`src/rtl/fifo_rr_arb.sv`:
```
// Round-robin arbiter sharing one fifo input port between N_REQ pvld/prdy requesters,
// with bursts of up to MAX_BURST beats per grant and a single registered output stage.
module fifo_rr_arb #(
    parameter int unsigned N_REQ     = 4,
    parameter int unsigned WIDTH     = 8,
    parameter int unsigned MAX_BURST = 4,
    localparam int unsigned SRC_W    = (N_REQ > 1) ? $clog2(N_REQ) : 1
) (
    input  logic                     clk,
    input  logic                     rst,
    input  logic [N_REQ-1:0]         in_pvld,
    input  logic [N_REQ*WIDTH-1:0]   in_pd,
    output logic [N_REQ-1:0]         in_prdy,
    output logic                     o_pvld,
    output logic [WIDTH-1:0]         o_pd,
    output logic [SRC_W-1:0]         o_src,
    input  logic                     o_prdy
);

    typedef enum logic [0:0] {StIdle, StBurst} state_e;

    state_e             state_q, state_d;
    logic [SRC_W-1:0]   owner_q, owner_d;
    logic [SRC_W-1:0]   ptr_q, ptr_d;
    logic [7:0]         cnt_q, cnt_d;
    logic               o_pvld_q;
    logic [WIDTH-1:0]   o_pd_q;
    logic [SRC_W-1:0]   o_src_q;

    logic               load_en;
    logic               found;
    logic [SRC_W-1:0]   win;
    logic [SRC_W-1:0]   cand;
    int unsigned        idx;
    logic [N_REQ-1:0]   grant;
    logic               xfer;
    logic [SRC_W-1:0]   xsrc;
    logic [WIDTH-1:0]   pd_sel;
    logic [SRC_W-1:0]   win_nxt;
    logic [SRC_W-1:0]   owner_nxt;

    assign load_en = !o_pvld_q | o_prdy;

    // First valid requester scanning from ptr upwards, wrapping at N_REQ.
    always_comb begin
        found = 1'b0;
        win   = '0;
        idx   = 0;
        cand  = '0;
        for (int k = 0; k < N_REQ; k++) begin
            idx = int'(ptr_q) + k;
            if (idx >= N_REQ) begin
                idx = idx - N_REQ;
            end
            cand = SRC_W'(idx);
            if (!found && in_pvld[cand]) begin
                found = 1'b1;
                win   = cand;
            end
        end
    end

    always_comb begin
        grant = '0;
        if (state_q == StIdle) begin
            if (found) begin
                grant[win] = 1'b1;
            end
        end else begin
            grant[owner_q] = in_pvld[owner_q];
        end
    end

    // Held at zero during reset even though the IDLE scan would otherwise grant.
    assign in_prdy = {N_REQ{load_en & rst}} & grant;
    assign xfer    = |(in_pvld & in_prdy);
    assign xsrc    = (state_q == StIdle) ? win : owner_q;

    always_comb begin
        pd_sel = '0;
        for (int i = 0; i < N_REQ; i++) begin
            if (i == int'(xsrc)) begin
                pd_sel = in_pd[i*WIDTH +: WIDTH];
            end
        end
    end

    assign win_nxt   = (win == SRC_W'(N_REQ - 1)) ? '0 : win + SRC_W'(1);
    assign owner_nxt = (owner_q == SRC_W'(N_REQ - 1)) ? '0 : owner_q + SRC_W'(1);

    always_comb begin
        state_d = state_q;
        owner_d = owner_q;
        ptr_d   = ptr_q;
        cnt_d   = cnt_q;
        unique case (state_q)
            StIdle: begin
                if (xfer) begin
                    if (MAX_BURST == 1) begin
                        ptr_d = win_nxt;
                    end else begin
                        state_d = StBurst;
                        owner_d = win;
                        cnt_d   = 8'd1;
                    end
                end
            end
            StBurst: begin
                // A stalled downstream holds the burst; only a free output stage can end it.
                if (load_en) begin
                    if (xfer) begin
                        cnt_d = cnt_q + 8'd1;
                        if (cnt_d == 8'(MAX_BURST)) begin
                            state_d = StIdle;
                            ptr_d   = owner_nxt;
                            cnt_d   = 8'd0;
                        end
                    end else begin
                        state_d = StIdle;
                        ptr_d   = owner_nxt;
                        cnt_d   = 8'd0;
                    end
                end
            end
            default: state_d = StIdle;
        endcase
    end

    always_ff @(posedge clk or negedge rst) begin
        if (!rst) begin
            state_q  <= StIdle;
            owner_q  <= '0;
            ptr_q    <= '0;
            cnt_q    <= '0;
            o_pvld_q <= 1'b0;
            o_pd_q   <= '0;
            o_src_q  <= '0;
        end else begin
            state_q <= state_d;
            owner_q <= owner_d;
            ptr_q   <= ptr_d;
            cnt_q   <= cnt_d;
            if (load_en) begin
                o_pvld_q <= xfer;
                if (xfer) begin
                    o_pd_q  <= pd_sel;
                    o_src_q <= xsrc;
                end
            end
        end
    end

    assign o_pvld = o_pvld_q;
    assign o_pd   = o_pd_q;
    assign o_src  = o_src_q;

endmodule

```
`config.mk`:
```
export PLATFORM = asap7
export DESIGN_NAME = fifo_rr_arb
export DESIGN_NICKNAME = d
export VERILOG_FILES = /design/src/rtl/fifo_rr_arb.sv
export SDC_FILE = /design/constraint.sdc
export NUM_CORES = 1
export LEC_CHECK = 0
export BUFFER_PORTS_ARGS = -buffer_cell BUFx2_ASAP7_75t_R
export CELL_PAD_IN_SITES_DETAIL_PLACEMENT = 0
export CELL_PAD_IN_SITES_GLOBAL_PLACEMENT = 1
export CORE_ASPECT_RATIO = 0.7
export CORE_MARGIN = 2
export CORE_UTILIZATION = 38
export CORNER = TC
export DETAILED_ROUTE_END_ITERATION = 8
export PLACE_DENSITY_LB_ADDON = 0.1
export RECOVER_POWER = 50
export SLEW_MARGIN = 20
export SYNTH_ARGS = -nofsm -noshare
export SYNTH_HDL_FRONTEND = slang
export SYNTH_SLANG_ARGS = --single-unit
export TNS_END_PERCENT = 1
```
`constraint.sdc`:
```
# times in ps, capacitances in fF
create_clock -name clk -period 320 [get_ports clk]
set_clock_uncertainty 15 [all_clocks]
set_input_delay 0 -clock clk [delete_from_list [all_inputs] [get_ports clk]]
set_output_delay 0 -clock clk [all_outputs]
set_load 1 [all_outputs]
```
======== Yosys cells after proc, flatten, opt, wreduce, memory -nomap -nowiden ========
Index checks and enable logic that the tools add are counted.
cells by class
  shift operators ......................... 0
  mux-type cells .......................... 46
  equality and inequality tests ........... 8
  divide/modulo/power cells ............... 0
  order comparisons ....................... 12
  multiply operators ...................... 0
  $add $sub $neg .......................... 9
  reductions and logical operators ........ 15
  bitwise operators ....................... 6
operators by type and width
  operator                                                                       count
  8-bit two-way mux                                                              8
  2-bit two-way mux                                                              12
  2-bit by 3-bit less-than comparator with 1-bit output (second input constant)  6
  8-bit one-hot mux with 2 select lines                                          1
  1-bit two-way mux                                                              15
  4-bit bitwise AND                                                              3
  1-bit binary-select mux with 2-bit select                                      5
  3-bit >= comparator (second input constant)                                    3
  8-bit by 1-bit adder with 8-bit output (second input constant)                 1
  8-bit by 3-bit == test with 1-bit output (second input constant)               1
  4-bit two-way mux                                                              2
  2-bit by 1-bit subtractor with 2-bit output (second input constant)            4
  2-bit by 2-bit adder with 3-bit output (second input constant)                 2
  2-bit AND reduction                                                            3
  1-bit logical AND                                                              5
  1-bit demux with 2-bit select                                                  2
  2-bit == test (first input constant)                                           2
  2-bit by 1-bit >= comparator with 1-bit output (second input constant)         2
  1-bit zero test                                                                4
  2-bit by 1-bit != test with 1-bit output (second input constant)               2
  4-bit OR reduction                                                             1
  2-bit by 1-bit adder with 3-bit output (second input constant)                 1
  2-bit by 3-bit >= comparator with 1-bit output (second input constant)         1
  3-bit AND reduction                                                            1
  other kinds (9)                                                                9
word-level totals
  flip-flop bits (word level) ............. 24
  memory bits (writable) .................. 0
  memories kept ........................... 0
  output and inout port bits .............. 15
  logic and storage cells ................. 103
  bits in latches ......................... 0
  ROM bits ................................ 0

======== Longest topological paths before layout ========
Gate-level depths: netlist of the first run.
  depth after elaboration ................. 26
  mapped depth ............................ 10
  mapped depth without buffers ............ 7

======== Least setup slack after synthesis of the first run ========
No wires, ideal clock.
  path kind ............................... register to register
  start point ............................. register ptr_q[1]
  end point ............................... register cnt_q[1]
  buffers on the path ..................... 2
  setup time .............................. 21.5 ps
  clock period less this slack ............ 337.5 ps
  stages on the path, launching flop included .. 9
  data arrival time ....................... 301.0 ps
  path slack .............................. -17.5 ps
  path through ............................ DFFASRHQNx1 AND2x2 AO21x1 AOI221x1 OA31x2 OA21x2 BUFx12f BUFx3 AO32x1
between the ends
  word-level cells in the longest chain between the ends .. 26
ends and longest elaborated chain
  item                                                                                             line  RTL
  from (decl)                                                                                      24    logic [SRC_W-1:0] ptr_q, ptr_d;
  from (signal assigned)                                                                           141   ptr_q <= ptr_d;
  parallel branches: the longest is 18 deep, another holds 2-bit by 1-bit adder with 3-bit output  -
  4-bit two-way mux *                                                                              66    if (found) begin
  4-bit two-way mux *                                                                              65    if (state_q == StIdle) begin
  4-bit bitwise AND *                                                                              75    assign in_prdy = {N_REQ{load_en & rst}} & grant;
  4-bit bitwise AND *                                                                              76    assign xfer = |(in_pvld & in_prdy);
  4-bit OR reduction *                                                                             76
  8-bit two-way mux                                                                                111   if (xfer) begin
  8-bit two-way mux                                                                                110   if (load_en) begin
  8-bit one-hot mux with 2 select lines                                                            96    unique case (state_q)
  to (signal assigned)                                                                             142   cnt_q <= cnt_d;
  to (decl)                                                                                        25    logic [7:0] cnt_q, cnt_d;
Mark *: on every way between the ends. The select of a mux whose other input is x is not followed.
A chain may end at the register's enable or synchronous reset.

======== Worst setup path after layout of the first run ========
  start point ............................. register ptr_q[1]
  end point ............................... register cnt_q[2]
The elaborated chain is that of the path after synthesis.

==> impl_metrics.json, run 1 <==
{
  "cts.path.max_buffers": 2,
  "synthArstFlopShare_pct": 100,
  "post-place-cells": 365,
  "reg2reg_setup_slack_ps": -21,
  "r2r.worst_path.cells": 8,
  "fin_area_um2": 40.5,
  "fp.coreArea_um2": 72.8,
  "timing.critical_path.fanout_max": 8,
  "post_layout_nonfiller_instances": 416,
  "slew_headroom_pct": 70.8,
  "final_layout_size_suffix_gt1_share_pct": 49.5,
  "fin_tns_setup_ps": -294,
  "synth_sequential_area_ratio_pct": 31.3,
  "worstReg2RegEnd": "cnt_q[2]",
  "cp_data_arrival_time_ps": 364,
  "ys_types": 30,
  "holdPathStages": 5,
  "route.m4.wl_um": 79,
  "mostFrequentLayoutCells": "BUFx2 (98), INVx1 (30), BUFx3 (28)",
  "routed_wl_um": 791,
  "place.gp.congestion": 0.543,
  "grt_max_degree": 23,
  "groute.layer.m4.usage_pct": 2.19,
  "port_buffers": 53,
  "numClockSinks": 24,
  "vias": 2699,
  "top_level_ports": 54,
  "critical_path_required_ps": 343,
  "placed_area_um2": 36.6,
  "crit_type": "register to register",
  "ant_nets": 0,
  "worst_skew_pair_latency_ps": 53,
  "post_drt_via_cell_ratio": 6.49,
  "period_minus_slack_ps": 341,
  "tightestPinTransition_ps": 93.5,
  "min-delay-start": "in_pvld[3]",
  "die-area_um2": 163,
  "clock_tree.htree_level_count": 1,
  "wl_m3_um": 319,
  "vdd_drop_max_mv": 4.95,
  "grt_setup_unrepaired": "true",
  "static-leakage-power_uw": 0.0302,
  "design.final.nets": 404,
  "route.layer.m2.wl_um": 336,
  "timing.hold.ws_ps": -0.189,
  "setup.worst_path.end_class": "register",
  "tritoncts": "built",
  "diodes": 0,
  "gr-usage-m2_pct": 14.4,
  "cts.clk_slew.worst_paths_ps": 47,
  "worstReg2RegStart": "ptr_q[1]",
  "status": "complete, but fails checks",
  "chipHeight_um": 11.3,
  "postLayoutCoreUtil_pct": 55.7,
  "drt-pass1-iter-count": 3,
  "m3_usage_pct": 10.0,
  "detail_route.drc_violations": 0,
  "initial_drt_markers": 54,
  "setup_viol_count_final": 23,
  "post_synth_instance_area_um2": 29.0,
  "post-route-worst-setup-slack_ps": -21.0,
  "post-dp-hpwl_um": 604,
  "grt_pass1_wl_um": 1250,
  "initial_utilization_pct": 39.9,
  "cap_violations": 0,
  "flow.area_growth_from_synthesis_pct": 39.6,
  "power.density_cell_area_mw_per_mm2": 17300,
  "worstSetupStartpointType": "register",
  "worst_hold_path_type": "input port to register",
  "grt_overflow_total": 0,
  "fmax_mhz": 2930,
  "ys_flop_type": "DFFASRHQNx1",
  "numCtsBuffers": 3,
  "root_buffer": "BUFx2",
  "synth_area_per_cell_um2": 0.130,
  "globalRouteTotalUtil_pct": 5.91,
  "yosys_register_bits": 24,
  "finalCritPeriodShare_pct": 107,
  "hold_violations": 1,
  "holdPathEnd": "owner_q[0]",
  "final_common_cell": "BUFx2",
  "avgRoutedWirePerCell_um": 1.90,
  "drv_slew": 0,
  "ys.warnings.count": 1,
  "number_of_global_route_vias_before_repair": 2497,
  "global_route_hottest_layer": "M2",
  "die-width_um": 14.4,
  "failed_checks": "negative hold slack, negative setup slack",
  "core.rowCount": 26,
  "netlist_instances": 224
}
## state kept, by name, indices dropped and copies added (netlist names)
signal and count:
state_q 1, cnt_q 8, o_pd 8, o_src 2, ptr_q 2, owner_q 2
o_pvld 1
## repair_timing
item,4_1_cts,5_1_grt
endpoints found under the setup margin,20,23
hold buffers,42,0
pin swaps,17,4
hold endpoints to repair,36,0
gates cloned,1,0
gates resized for setup,6,1
setup buffers,4,0
## metrics by stage
stage / hold slack (ps) / setup WS [ps] / power (uW)
after global placement: -14.2 / -12.2 / 632
final: -0.189 / -21.0 / 699
after CTS: 0.177 / -15.5 / 699
after detailed placement: -14.9 / -21.2 / 630
after global routing: 2.50 / -30.0 / 732
after floorplan: -36.2 / -9.39 / 527
## cells by family (layout without fill, tap and decap cells)
family | Yosys count | after routing | synth area share, %
AND/OR/NAND/NOR | 61 | 61 | 19.3
AO/OA/AOI/OAI | 90 | 90 | 38.3
buffers and inverters | 47 | 164 | 10.3
other | 1 | 24 | 0.151
XOR/XNOR | 1 | 1 | 0.552
flip-flops | 24 | 24 | 31.3
## Yosys cell counts (all sizes together) (5+ instances only)
library cell / number / area share [%]
AND2: 7 / 2.1
AND3: 12 / 3.6
AO21: 21 / 6.3
AO32: 6 / 2.4
AOI21: 12 / 4.8
AOI211: 16 / 9.6
BUF: 16 / 5.6
DFFASRHQN: 24 / 31
INV: 31 / 4.7
NAND2: 8 / 2.6
NOR2: 7 / 2.1
OA21: 7 / 2.5
OA211: 19 / 7.6
OR2: 5 / 1.5
OR3: 13 / 3.9
## critical path, cell delays in order, from the launching register on
cell and delay, ps:
DFFASRHQNx1 83, BUFx3 30, OA211x2 32, OA211x2 36
AOI211x1 21, OA21x2 38, BUFx6f 25, AND3x1 25
OR3x1 15
## per-layer routing
metal | vias to the layer above | part of all wire [%]
M1 | 1069 | -
M2 | 1436 | 42
M3 | 160 | 40
M4 | 34 | 10
M5 | 0 | 7.0
M6 | 0 | 0
M7 | - | 0
## power by group
group	leakage [uW]	internal (uW)	total (uW)	switching (uW)
Clock	0.000281	11.2	41.2	30.1
Combinational	0.0259	253	512	259
Sequential	0.00398	126	146	20.5
## final cells by class
cell class | count | area [um^2]
Tap cell | 52 | 1.52
Clock buffer | 3 | 0.219
Fill cell | 430 | 32.3
Multi-Input combinational cell | 152 | 17.0
Tie cell | 24 | 1.05
Inverter | 31 | 1.37
Clock inverter | 1 | 0.0729
Sequential cell | 24 | 9.10
Timing Repair Buffer | 129 | 10.2
## worst max-delay path by stage
stage	endpoint	start	slack, ps
3_3_place_gp	o_pd[3]	ptr_q[1]	-12
5_1_grt	o_pd[3]	ptr_q[1]	-30
4_1_cts	cnt_q[2]	ptr_q[1]	-16
3_5_place_dp	o_pd[6]	ptr_q[1]	-21
6_report	cnt_q[2]	ptr_q[1]	-21
2_1_floorplan	o_pd[0]	ptr_q[1]	-9
Note: power is estimated with default switching activity, not from simulation.
==> run 2: changes to the inputs <==
--- a/config.mk
+++ b/config.mk
@@ -5,12 +5,13 @@
 export SDC_FILE = /design/constraint.sdc
 export NUM_CORES = 1
 export LEC_CHECK = 0
+export ABC_AREA = 1
 export BUFFER_PORTS_ARGS = -buffer_cell BUFx2_ASAP7_75t_R
 export CELL_PAD_IN_SITES_DETAIL_PLACEMENT = 0
 export CELL_PAD_IN_SITES_GLOBAL_PLACEMENT = 1
 export CORE_ASPECT_RATIO = 0.7
 export CORE_MARGIN = 2
-export CORE_UTILIZATION = 38
+export CORE_UTILIZATION = 39
 export CORNER = TC
 export DETAILED_ROUTE_END_ITERATION = 8
 export PLACE_DENSITY_LB_ADDON = 0.1
==> run 2 against run 1 <==
Net effect:
- the flow still finishes with violations (negative hold slack, negative setup slack)
- synthesized cell count up 24%
- global-route usage up 0.53 points
- fmax down 18%
- flip-flop and latch count unchanged
- via count up 22%
- utilization up 9.8 points
- hold slack worse by 0.34 ps
- critical path depth up 7
- non-clock buffer count up 89
- final cell count up 38%
- first-iteration DRC count up 11%
- largest cell class unchanged
- final area up 34%
==> impl_metrics.json, run 2 <==
{
  "synth_sequential_area_ratio_pct": 27.3,
  "pre_cts_slack_ps": -107,
  "numCtsBuffers": 3,
  "worst_setup_path_startpoint": "ptr_q[0]",
  "fmax_mhz": 2390,
  "yosys_register_bits": 24,
  "ant_nets": 0,
  "slew_headroom_pct": 65.0,
  "cap_violations": 0,
  "post_synth_main_area_contributors": "DFFASRHQNx1 (27%), OAI21x1 (14%), NOR2x1 (10%), NAND2x1 (8.7%), AOI21x1 (7.7%)",
  "wl_m3_um": 450,
  "cp_slowest_cell": "DFFASRHQNx1",
  "status": "complete, but fails checks",
  "tightestPinTransition_ps": 112,
  "drt-pass1-iter-count": 4,
  "diodes": 0,
  "setup.worst_path.end_class": "register",
  "drv_slew": 0,
  "worstReg2RegStart": "ptr_q[0]",
  "hold_violations": 1,
  "grt_overflow_total": 0,
  "ys_flop_type": "DFFASRHQNx1",
  "grt_pass1_wl_um": 1500,
  "clock_tree.htree_level_count": 1,
  "avgRoutedWirePerCell_um": 1.59,
  "period_minus_slack_ps": 418,
  "setup_viol_count_final": 28,
  "layout.filler_cells": 482,
  "r2r.worst_path.cells": 15,
  "post_drt_via_cell_ratio": 5.73,
  "netlist.area_leader.share_pct": 27.3,
  "fp.coreArea_um2": 82.9,
  "post-route-worst-setup-slack_ps": -98.2,
  "grt_setup_unrepaired": "true",
  "post_synth_instance_area_um2": 33.4,
  "design.final.nets": 560,
  "grt_max_degree": 25,
  "cpMostUsedCell": "OAI21x1",
  "netlist_instances": 278,
  "tritoncts": "built",
  "worst_hold_path_type": "input port to register",
  "yosysMostFrequentCell": "INVx1",
  "core.rowCount": 28,
  "initial_drt_markers": 60,
  "min-delay-start": "in_pd[10]",
  "routed_wl_um": 916,
  "number_of_global_route_vias_before_repair": 3347,
  "root_buffer": "BUFx4",
  "synth_area_per_cell_um2": 0.120,
  "post-dp-hpwl_um": 697,
  "die-width_um": 15.1,
  "failed_checks": "negative hold slack, negative setup slack",
  "regArea_um2": 9.10,
  "worstReg2RegEnd": "cnt_q[7]",
  "place.gp.congestion": 0.580,
  "globalRouteTotalUtil_pct": 6.44,
  "cp_data_arrival_time_ps": 439,
  "cts.path.max_buffers": 2,
  "die-area_um2": 177,
  "timing.critical_path.cells": "BUFx6f -> XOR2x2 -> BUFx3 -> NOR2x1 -> NOR2x1 -> OAI21x1 -> OAI21x1 -> NAND2x1 -> OAI21x1 -> OAI21x1 -> BUFx6f -> AOI21x1 -> BUFx6f -> NAND2x1 -> OAI21x1",
  "yosys-top-cells-count": "INVx1 (47), OAI21x1 (40), NOR2x1 (39)",
  "crit_type": "register to register",
  "synthArstFlopShare_pct": 100,
  "reg2reg_setup_slack_ps": -98,
  "timing.hold.ws_ps": -0.529,
  "synth_top_cell_by_area": "DFFASRHQNx1",
  "mostFrequentLayoutCells": "BUFx2 (142), BUFx3 (62), INVx1 (46)",
  "largest_stage_delay_on_the_critical_path_ps": 68,
  "finalCritPeriodShare_pct": 131,
  "vias": 3302,
  "ys.warnings.count": 1,
  "worst_skew_pair_latency_ps": 55,
  "critical_path_required_ps": 341,
  "numClockSinks": 24,
  "cts.clk_slew.worst_paths_ps": 28,
  "top_level_ports": 54,
  "timing.critical_path.fanout_max": 6,
  "area_occupied_by_multi_input_gates_um2": 21.8,
  "final_layout_size_suffix_gt1_share_pct": 49.4,
  "port_buffers": 53,
  "route.layer.m2.wl_um": 344,
  "route.m4.wl_um": 58,
  "final_common_cell": "BUFx2",
  "flow.area_growth_from_synthesis_pct": 62.6,
  "ys_types": 28,
  "chipHeight_um": 11.7,
  "detail_route.drc_violations": 0,
  "critPathCapture": "cnt_q[7]",
  "worstSetupStartpointType": "register",
  "initial_utilization_pct": 40.3
}
run 2: changes by cell type after synthesis, moves of 6 or more:
cell | previous run | this run
NOR2x1 | 7 | 39
INVx1 | 31 | 47
AOI21x1 | 12 | 22
AOI211x1 | 16 | 0
OAI21x1 | 2 | 40
OA211x2 | 19 | 0
AO21x1 | 21 | 8
NAND3x1 | 1 | 11
NAND2x1 | 7 | 33
AO32x1 | 6 | 0
BUFx2 | 8 | 1
OR3x1 | 13 | 3
run 2: final cells by class:
cell class              count  area share [%]
repair buffers            218            32.7
well taps                  56            3.01
inverters                  53            4.60
clock inverters             1           0.134
multi-input cells         197            40.2
flip-flops and latches     24            16.8
clock buffers               3           0.565
tie cells                  24            1.94
run 2: repair_timing:
item | CTS | global route
pin swaps | 16 | 13
gates resized for setup | 11 | 5
hold buffers | 92 | 0
setup buffers | 3 | 2
cloned | 1 | 0
endpoints found under the setup margin | 28 | 28
hold endpoints to repair | 35 | 0
run 2: cells by family after synthesis:
family                    share of synthesized area [%]
and+or+nand+nor                                    33.1
AOI/OAI and AO/OA                                  27.0
buffers and inverters                              8.65
DFF                                                27.3
xor gates and xnor gates                           3.85
other                                             0.131
run 2: critical path, delay by kind of cell (launching register included):
family	cells	cell delay, ps
AOI/OAI and AO/OA	6	110
buffers and inverters	4	100
DFF	1	68
and+or+nand+nor	4	59
xor gates and xnor gates	1	43
run 2: layer usage:
metal / part of all wire, % / track usage [%] / up-vias
M7: 0 / 0 / -
M6: 0 / 0 / 0
M5: 6.9 / 2.04 / 0
M4: 6.3 / 1.54 / 41
M3: 49 / 13.9 / 144
M2: 38 / 13.6 / 1766
M1: - / - / 1351
run 2: metrics by stage:
step	hold WS, ps	std cells	setup TNS [ps]	cell area, um^2	util, %
after floorplan	-36.2	301	-2098	34.5	-
final	-0.529	576	-2504	54.2	65.4
after global placement	13.2	474	-2396	46.1	55.7
after CTS	0.0925	574	-2581	53.9	65.0
after global routing	2.37	576	-2911	54.2	65.4
after detailed placement	12.3	474	-2480	46.1	55.7
run 2: how the worst min path moves through the flow:
stage,endpoint,depth (start not counted)
after floorplan,cnt_q[0],0
after global routing,o_pd[2],7
after detailed placement,o_pd[7],3
after CTS,o_pd[1],7
final,o_pd[2],7
after global placement,o_pd[7],3
Power of run 2 is left out: the tool's default activity adds up to more than one toggle a clock period on the data nets, which glitch-free logic cannot reach.
==> run 3: changes to the inputs <==
--- a/config.mk
+++ b/config.mk
@@ -10,7 +10,7 @@
 export CELL_PAD_IN_SITES_DETAIL_PLACEMENT = 0
 export CELL_PAD_IN_SITES_GLOBAL_PLACEMENT = 1
 export CORE_ASPECT_RATIO = 0.7
-export CORE_MARGIN = 2
+export CORE_MARGIN = 1
 export CORE_UTILIZATION = 39
 export CORNER = TC
 export DETAILED_ROUTE_END_ITERATION = 8
==> constraint.sdc (replaced) <==
# times in ps, capacitances in fF
create_clock -name clk -period 360 [get_ports clk]
set_clock_uncertainty 15 [all_clocks]
set_input_delay 0 -clock clk [delete_from_list [all_inputs] [get_ports clk]]
set_output_delay 0 -clock clk [all_outputs]
set_load 1 [all_outputs]
==> run 3 against run 2 <==
Net effect:
- the flow finishes with violations (negative setup slack)
- hold slack better by 3.2 ps
- worst setup slack improved by 40 ps
- register-to-register slack better by 40 ps
- final cell count shrank 1.4%
- global-route usage grew 2.4 points
- final area fell by 2.3%
- critical endpoint is now cnt_q[5]
- largest cell class unchanged
- die area down 28%
==> impl_metrics.json, run 3 (synthesis results as in run 2) <==
{
  "crit_type": "register to register",
  "worstSetupStartpointType": "register",
  "period_minus_slack_ps": 418,
  "grt_max_degree": 25,
  "regArea_um2": 9.10,
  "worst_hold_path_type": "input port to register",
  "cp.buffers_inverters": 4,
  "worst_skew_pair_latency_ps": 56,
  "globalRouteTotalUtil_pct": 8.88,
  "cts.path.max_buffers": 2,
  "tritoncts": "built",
  "cp_slowest_cell": "DFFASRHQNx1",
  "port_buffers": 53,
  "routed_wl_um": 885,
  "initial_utilization_pct": 40.1,
  "numCtsBuffers": 3,
  "drv_slew": 0,
  "cpMostUsedCell": "AOI21x1",
  "critical_path_required_ps": 383,
  "area_occupied_by_multi_input_gates_um2": 21.6,
  "finalCritPeriodShare_pct": 116,
  "numClockSinks": 24,
  "post_drt_via_cell_ratio": 5.77,
  "setup_viol_count_final": 28,
  "fin_area_um2": 53.0,
  "post-route-worst-setup-slack_ps": -58.3,
  "chipHeight_um": 9.74,
  "final_common_cell": "BUFx2",
  "timing.critical_path.cells": "BUFx3 -> NAND2x1 -> AOI21x1 -> NOR2x2 -> INVx2 -> BUFx3 -> NOR3x1 -> NOR2x1 -> BUFx6f -> AOI21x1 -> AOI21x1 -> NOR2x2 -> OAI21x1 -> OAI21x1",
  "ant_nets": 0,
  "drt-pass1-iter-count": 4,
  "grt_overflow_total": 0,
  "timing.critical_path.max_delay_family": "compound AO/OA/AOI/OAI gates",
  "design.final.nets": 552,
  "die-area_um2": 127,
  "grt_setup_unrepaired": "true",
  "layout.filler_cells": 472,
  "number_of_global_route_vias_before_repair": 3285,
  "mostFrequentLayoutCells": "BUFx2 (147), BUFx3 (55), INVx1 (46)",
  "final_layout_size_suffix_gt1_share_pct": 48.2,
  "post-dp-hpwl_um": 625,
  "tightestPinTransition_ps": 111,
  "status": "complete, but fails checks",
  "fmax_mhz": 2390,
  "failed_checks": "negative setup slack",
  "top_level_ports": 54,
  "initial_drt_markers": 12,
  "avgRoutedWirePerCell_um": 1.56,
  "grt_pass1_wl_um": 1450,
  "vias": 3276,
  "clock_tree.htree_level_count": 1,
  "cp_data_arrival_time_ps": 441,
  "detail_route.drc_violations": 0,
  "setup.worst_path.end_class": "register",
  "diodes": 0,
  "cts.clk_slew.worst_paths_ps": 28,
  "slew_headroom_pct": 65.2,
  "timing.critical_path.fanout_max": 7,
  "largest_stage_delay_on_the_critical_path_ps": 83,
  "core.rowCount": 28,
  "fp.coreArea_um2": 83.3,
  "hold_violations": 0,
  "cap_violations": 0,
  "die-width_um": 13.1,
  "placed_area_um2": 44.9,
  "flow.area_growth_from_synthesis_pct": 58.9,
  "place.gp.congestion": 0.567,
  "root_buffer": "BUFx4"
}
run 3: cell count changes in the layout (fill, tap and decap cells not counted), sizes merged:
cell / delta
BUF: -7
NAND2: -1
run 3: layout make-up:
type                            instances  area share [%]
Multi-Input combinational cell        196            40.7
Timing Repair Buffer                  211            31.8
Sequential cell                        24            17.2
Inverter                               53            4.62
Tap cell                               56            3.08
Tie cell                               24            1.98
Clock buffer                            3           0.578
Clock inverter                          1           0.138
run 3: worst register-to-register path, delay by kind of cell (launching register included):
kind	cells	stage delay, ps
AO/OA/AOI/OAI	5	118
buffers and inverters	4	88
flip-flops	1	83
AND/OR/NAND/NOR	5	97
run 3: worst paths after layout:
check                          from        to  slack (ps)  cells past startpoint
max                        ptr_q[0]  cnt_q[5]         -58                     14
min                        in_pd[5]   o_pd[5]           3                      6
min reg2reg                cnt_q[5]  cnt_q[5]          45                      1
min in group asynchronous       rst  cnt_q[5]           6                      5
max in group asynchronous       rst   o_pd[2]         295                      5
max reg2reg                ptr_q[0]  cnt_q[5]         -58                     14
run 3: repair_timing:
item	in CTS	in global routing
hold endpoints to repair	35	0
setup buffers	7	0
hold buffers	94	0
setup endpoints to repair	28	28
gates resized for setup	4	0
pin swaps	18	2
run 3: stage by stage:
stage	setup TNS [ps]	cells	utilization, %	hold WS [ps]	setup slack (ps)
finish	-1351	568	63.7	2.62	-58.3
global route	-1802	568	63.7	1.44	-77.7
CTS	-1373	568	63.7	0.0245	-59.8
detailed placement	-1377	463	54.0	12.7	-64.5
global placement	-1287	463	54.0	12.5	-61.7
floorplan	-1146	301	-	-36.2	-60.3
run 3: layer usage:
metal	part of all wire [%]	wire [um]	GRT usage [%]	vias to the layer above
M1	-	-	-	1334
M2	39	345	20.3	1728
M3	48	421	17.5	164
M4	7.7	68	2.34	48
M5	5.5	49	3.12	2
M6	0	0	0	0
M7	0	0	0	-
Power of run 3 is left out for the same reason.
